===== src/rtl/mem_port_arbiter.sv =====
// mem_port_arbiter: shares one single-port RAM between the IF and MEM stages.
// Define ARB_ROUND_ROBIN_EN to alternate grants when both stages request at once.
module mem_port_arbiter #(
  parameter int NBits       = 32,
  parameter int MEM_LATENCY = 2
) (
  input  logic             clk,
  input  logic             reset,
  input  logic             if_req,
  input  logic [NBits-1:0] if_addr,
  output logic             if_ack,
  output logic [NBits-1:0] if_rdata,
  input  logic             mem_req,
  input  logic             mem_we,
  input  logic [NBits-1:0] mem_addr,
  input  logic [NBits-1:0] mem_wdata,
  output logic             mem_ack,
  output logic [NBits-1:0] mem_rdata,
  output logic             ram_en,
  output logic             ram_we,
  output logic [NBits-1:0] ram_addr,
  output logic [NBits-1:0] ram_wdata,
  input  logic [NBits-1:0] ram_rdata,
  output logic             stall_if,
  output logic             stall_mem
);

  localparam int CntW = $clog2(MEM_LATENCY + 1);

  typedef enum logic [1:0] {
    Idle,
    Issue,
    Wait,
    Resp
  } state_t;

  state_t          state;
  logic [CntW-1:0] cnt;
  logic            grantMem;
  logic            pickMem;

`ifdef ARB_ROUND_ROBIN_EN
  logic lastGrantMem;

  always_ff @(posedge clk or posedge reset) begin
    if (reset) begin
      lastGrantMem <= 1'b0;
    end else if (state == Issue) begin
      lastGrantMem <= grantMem;
    end
  end

  // Contention goes to whichever stage was not served last.
  assign pickMem = mem_req & ~(if_req & lastGrantMem);
`else
  // The older instruction (MEM) always wins, so the pipeline drains.
  assign pickMem = mem_req;
`endif

  always_ff @(posedge clk or posedge reset) begin
    if (reset) begin
      state     <= Idle;
      cnt       <= '0;
      grantMem  <= 1'b0;
      if_ack    <= 1'b0;
      mem_ack   <= 1'b0;
      if_rdata  <= '0;
      mem_rdata <= '0;
      ram_en    <= 1'b0;
      ram_we    <= 1'b0;
      ram_addr  <= '0;
      ram_wdata <= '0;
    end else begin
      ram_en  <= 1'b0;
      if_ack  <= 1'b0;
      mem_ack <= 1'b0;
      unique case (state)
        Idle: begin
          if (if_req | mem_req) begin
            grantMem <= pickMem;
            ram_addr <= pickMem ? mem_addr : if_addr;
            ram_we   <= pickMem & mem_we;
            if (pickMem) begin
              ram_wdata <= mem_wdata;
            end
            ram_en <= 1'b1;
            state  <= Issue;
          end
        end
        Issue: begin
          cnt   <= CntW'(MEM_LATENCY);
          state <= Wait;
        end
        Wait: begin
          cnt <= cnt - 1'b1;
          if (cnt == CntW'(1)) begin
            // Stores travel the same path but leave rdata untouched.
            if (!ram_we) begin
              if (grantMem) begin
                mem_rdata <= ram_rdata;
              end else begin
                if_rdata <= ram_rdata;
              end
            end
            if_ack  <= ~grantMem;
            mem_ack <= grantMem;
            state   <= Resp;
          end
        end
        Resp: begin
          state <= Idle;
        end
      endcase
    end
  end

  assign stall_if  = if_req & ~if_ack;
  assign stall_mem = mem_req & ~mem_ack;

endmodule

===== config.mk =====
export PLATFORM = ihp-sg13g2
export DESIGN_NAME = mem_port_arbiter
export DESIGN_NICKNAME = d
export VERILOG_FILES = /design/src/rtl/mem_port_arbiter.sv
export SDC_FILE = /design/constraint.sdc
export NUM_CORES = 1
export LEC_CHECK = 0
export ABC_AREA = 1
export BUFFER_PORTS_ARGS = -buffer_cell sg13g2_buf_2
export CAP_MARGIN = 20
export CORE_MARGIN = 25
export CORE_UTILIZATION = 41
export DETAILED_ROUTE_END_ITERATION = 7
export PLACE_DENSITY = 0.73
export SYNTH_ARGS = -nofsm -noshare
export SYNTH_HDL_FRONTEND = slang
export SYNTH_SLANG_ARGS = --single-unit

===== constraint.sdc =====
create_clock -name clk -period 3.8 [get_ports clk]
set_input_delay 1.14 -clock clk [delete_from_list [all_inputs] [get_ports clk]]
set_output_delay 1.14 -clock clk [all_outputs]
set_load 0.1 [all_outputs]

==> Yosys cells after proc, flatten, opt, wreduce, memory -nomap -nowiden <==
Index checks and enable logic that the tools add are counted.
{ "word_totals": {"register_bits": 137, "out_inout_bits": 134, "wordCells": 44} }
{ "op_classes": {"n_addsub": 1, "n_eq_ne": 6, "muxes": 11, "bitwise_logic": 8, "n_reduce_logical": 7} }
{ "ops": {"columns": ["op", "count"], "rows": [
  ["$mux 32", 1],
  ["$pmux 2 s4", 1],
  ["$reduce_and 4->1", 2],
  ["$mux 1", 6],
  ["$eq 2x1->1 const B", 2],
  ["$eq 2x2->1 const B", 2],
  ["$mux 2", 2],
  ["$ne 2x2->1 const B", 2],
  ["$not 1->1", 4],
  ["$pmux 2 s2", 1],
  ["$reduce_and 2->1", 2],
  ["$and 1x1->1", 3],
  ["$reduce_and 3->1", 1],
  ["$logic_not 2->1", 1],
  ["$reduce_bool 2->1", 1],
  ["$sub 2x1->2 const B", 1],
  ["$or 1x1->1", 1]
]} }

==> Depth between registers and ports, before layout <==
{ "depth": {"word_depth": 3, "mapped_depth": 8, "ltp_nobuf": 6} }

==> Worst setup path after synthesis <==
No wires, ideal clock.
{ "synth_timing": {"kind": "input-to-output", "startpoint": "input mem_req", "endpoint": "output stall_mem", "t_arrival_ns": 2.048, "t_required_ns": 2.660, "setup_slack_ns": 0.612, "cell_stages": 4, "path_cell_list": "inv_1 > buf_2 > buf_1 > nor2_1"} }
{ "synth_via": {"elab_chain_cells": 1} }
{ "synth_lines": {"columns": ["item", "line", "source"], "rows": [
  ["start: declaration", "13", "input logic mem_req,"],
  ["$and 1x1->1", "118", "assign stall_mem = mem_req & ~mem_ack;"],
  ["end: declaration", "25", "output logic stall_mem"]
]} }
No other way between the ends.

==> Final worst setup path <==
Ends and elaborated chain as after synthesis.

==> impl_metrics.tcl <==
set metrics [dict create \
    status "complete, but fails checks" \
    violations "fanout limit" \
    grt_pass1_wl_microns 40400 \
    fin_setup_tns_ns 0 \
    p_total_mw 8.53 \
    skew_ns 0.00523 \
    layout-drive-gt1-share 0.344 \
    cap_violations 0 \
    fin_crit_ns 2.76 \
    first_pass_iters 4 \
    cts_sinks 137 \
    min_to "mem_rdata[29]" \
    ys_types 19 \
    port_buffers 266 \
    slew_headroom 0.839 \
    worstPathRequired_ns 2.66 \
    reg2reg_from "state[0]" \
    finalCritPeriodShare 0.726 \
    numCtsBuffers 49 \
    cts_resized 0 \
    cp-start-kind "primary input" \
    clk_latency_ns 0.36 \
    die_h_microns 212 \
    synthesis.nets 701 \
    diodes 0 \
    r2r_setup_slack_ns 2.03 \
    hold_depth 2 \
    coreArea_sq_um 25600 \
    nNetsFinal 1053 \
    cts_tree "done" \
    crit_arrival_ns 1.62 \
    clock_path_buffers 3 \
    hold_path_startpoint "mem_rdata[29]" \
    setup_slack_ns 1.04 \
    ant_nets 0 \
    netlist_instances 568 \
    yosys_warnings 1 \
    cp_max_fo 7 \
    syn_area_sq_um 10800 \
    clk_pin_slew_worst_paths_ns 0.02 \
    cts_max_level 5 \
    synth_seq_cells 137 \
    syn_to_final_growth_pct 37.7 \
    ctsRootBufferMaster "buf_8" \
    cts_setup_buffers 0 \
    vdd_drop_max_v 0.00907 \
    rows 42 \
    final_common_cell "buf_2" \
    crit_type "primary input to output port" \
    wl_metal2_microns 15700 \
    post-place-ws_ns 1.04 \
    initial_core_util 0.421 \
    setup_viol 0 \
    r2r_cells 11 \
    leakagePower_nw 790 \
    metal4WireLength_microns 637 \
    grt_pass1_vias 5404 \
    rsz0062_at_grt "false" \
    cp-end-kind "output port" \
    avgRoutedWirePerCell_microns 30.0 \
    hpwl_microns 22900 \
    wl_metal3_microns 11400 \
    grt_max_degree 17 \
    highest_layer "Metal4" \
    clock.fmax_mhz 363 \
    routed-via-count 5283 \
    power_density_nw_per_um2 575 \
    ctsHoldBuffers 0 \
    yosysSeqAreaShare 0.623 \
    overflow 0 \
    reg2reg_to "mem_rdata[7]" \
    maxSlewViolCount 0 \
    worstMarginPinSlew_ns 0.404 \
    final_cell_mix "buf_2 (267), nand2_1 (164), dfrbpq_1 (137)" \
    pin_count 267 \
    gp_congestion 0.585 \
    via_per_inst 5.70 \
    die_area_sq_um 45000 \
    tap_cells 0 \
    die_w_microns 212 \
    finalWirelength_microns 27800 \
    drv_fanout 1 \
    hold_viol 0 \
    antenna_found_initial 0 \
    drc 0 \
    synth.avg_cell_area_sq_um 19.0 \
    first_iter_violations 301 \
    grtUsageTotal 0.0801 \
    hold_path.class "register to register" \
]
## registers in the layout, summed over array words and instances (netlist names), 2 cells and up
| name | cells |
|---|---|
| ram_wdata | 32 |
| state | 2 |
| ram_addr | 32 |
| if_rdata | 32 |
| cnt | 2 |
| mem_rdata | 32 |
## synth_stat cells (all sizes together)
library cell | number | area (sq um)
nand2 | 165 | 1200
nor3 | 2 | 18.1
inv | 7 | 39.9
nand3 | 4 | 36.3
a21oi | 1 | 9.07
nand4 | 64 | 697
mux2 | 32 | 581
nor2b | 1 | 9.07
nor2 | 5 | 39.9
o21ai | 67 | 608
buf | 48 | 504
nand2b | 35 | 318
dfrbpq | 137 | 6710
## stage by stage
step / std cells / cell area [sq um] / utilization / hold slack (ns)
2_1_floorplan: 568 / 10800 / - / 0.247
3_3_place_gp: 869 / 13300 / 0.519 / 0.260
3_5_place_dp: 869 / 13300 / 0.519 / 0.262
4_1_cts: 927 / 14800 / 0.580 / 0.283
5_1_grt: 927 / 14800 / 0.580 / 0.294
6_report: 927 / 14800 / 0.580 / 0.282
## worst max path at each step
stage	from	endpoint	cells after the start
6_report	mem_req	stall_mem	4
5_1_grt	mem_req	stall_mem	4
4_1_cts	mem_req	stall_mem	4
3_5_place_dp	mem_req	stall_mem	4
3_3_place_gp	mem_req	stall_mem	4
2_1_floorplan	reset	cnt[0]	1
## worst max-delay path: stages
cell	delay (ns)
buf_2	0.08
inv_1	0.10
nor2_1	0.07
buf_2	0.23
## layout make-up
class                      count  area [sq um]
fill                        1363         10800
sequential                   137          6710
multi-input combinational    376          3520
timing repair buffer         349          3020
clock buffer                  49          1500
clock inverter                 9          49.0
inverter                       7          39.9
## kinds of logic after synthesis
logic type | after synthesis | synth area share
AND/OR/NAND/NOR | 276 | 0.215
flip-flops | 137 | 0.623
AO/OA/AOI/OAI | 68 | 0.0573
buffers and inverters | 55 | 0.0505
multiplexers | 32 | 0.0539
## where the power goes
part	internal (mW)	switching, mW
registers	2.88	0.224
clock network	1.25	0.499
logic	0.713	2.97
total	4.84	3.69
## layer usage
layer | track usage | vias up
Metal3 | 0.119 | 102
Metal1 | - | 2756
Metal5 | 0 | -
Metal2 | 0.212 | 2425
Metal4 | 0 | 0
No activity file was read; power rests on OpenSTA's default activity.
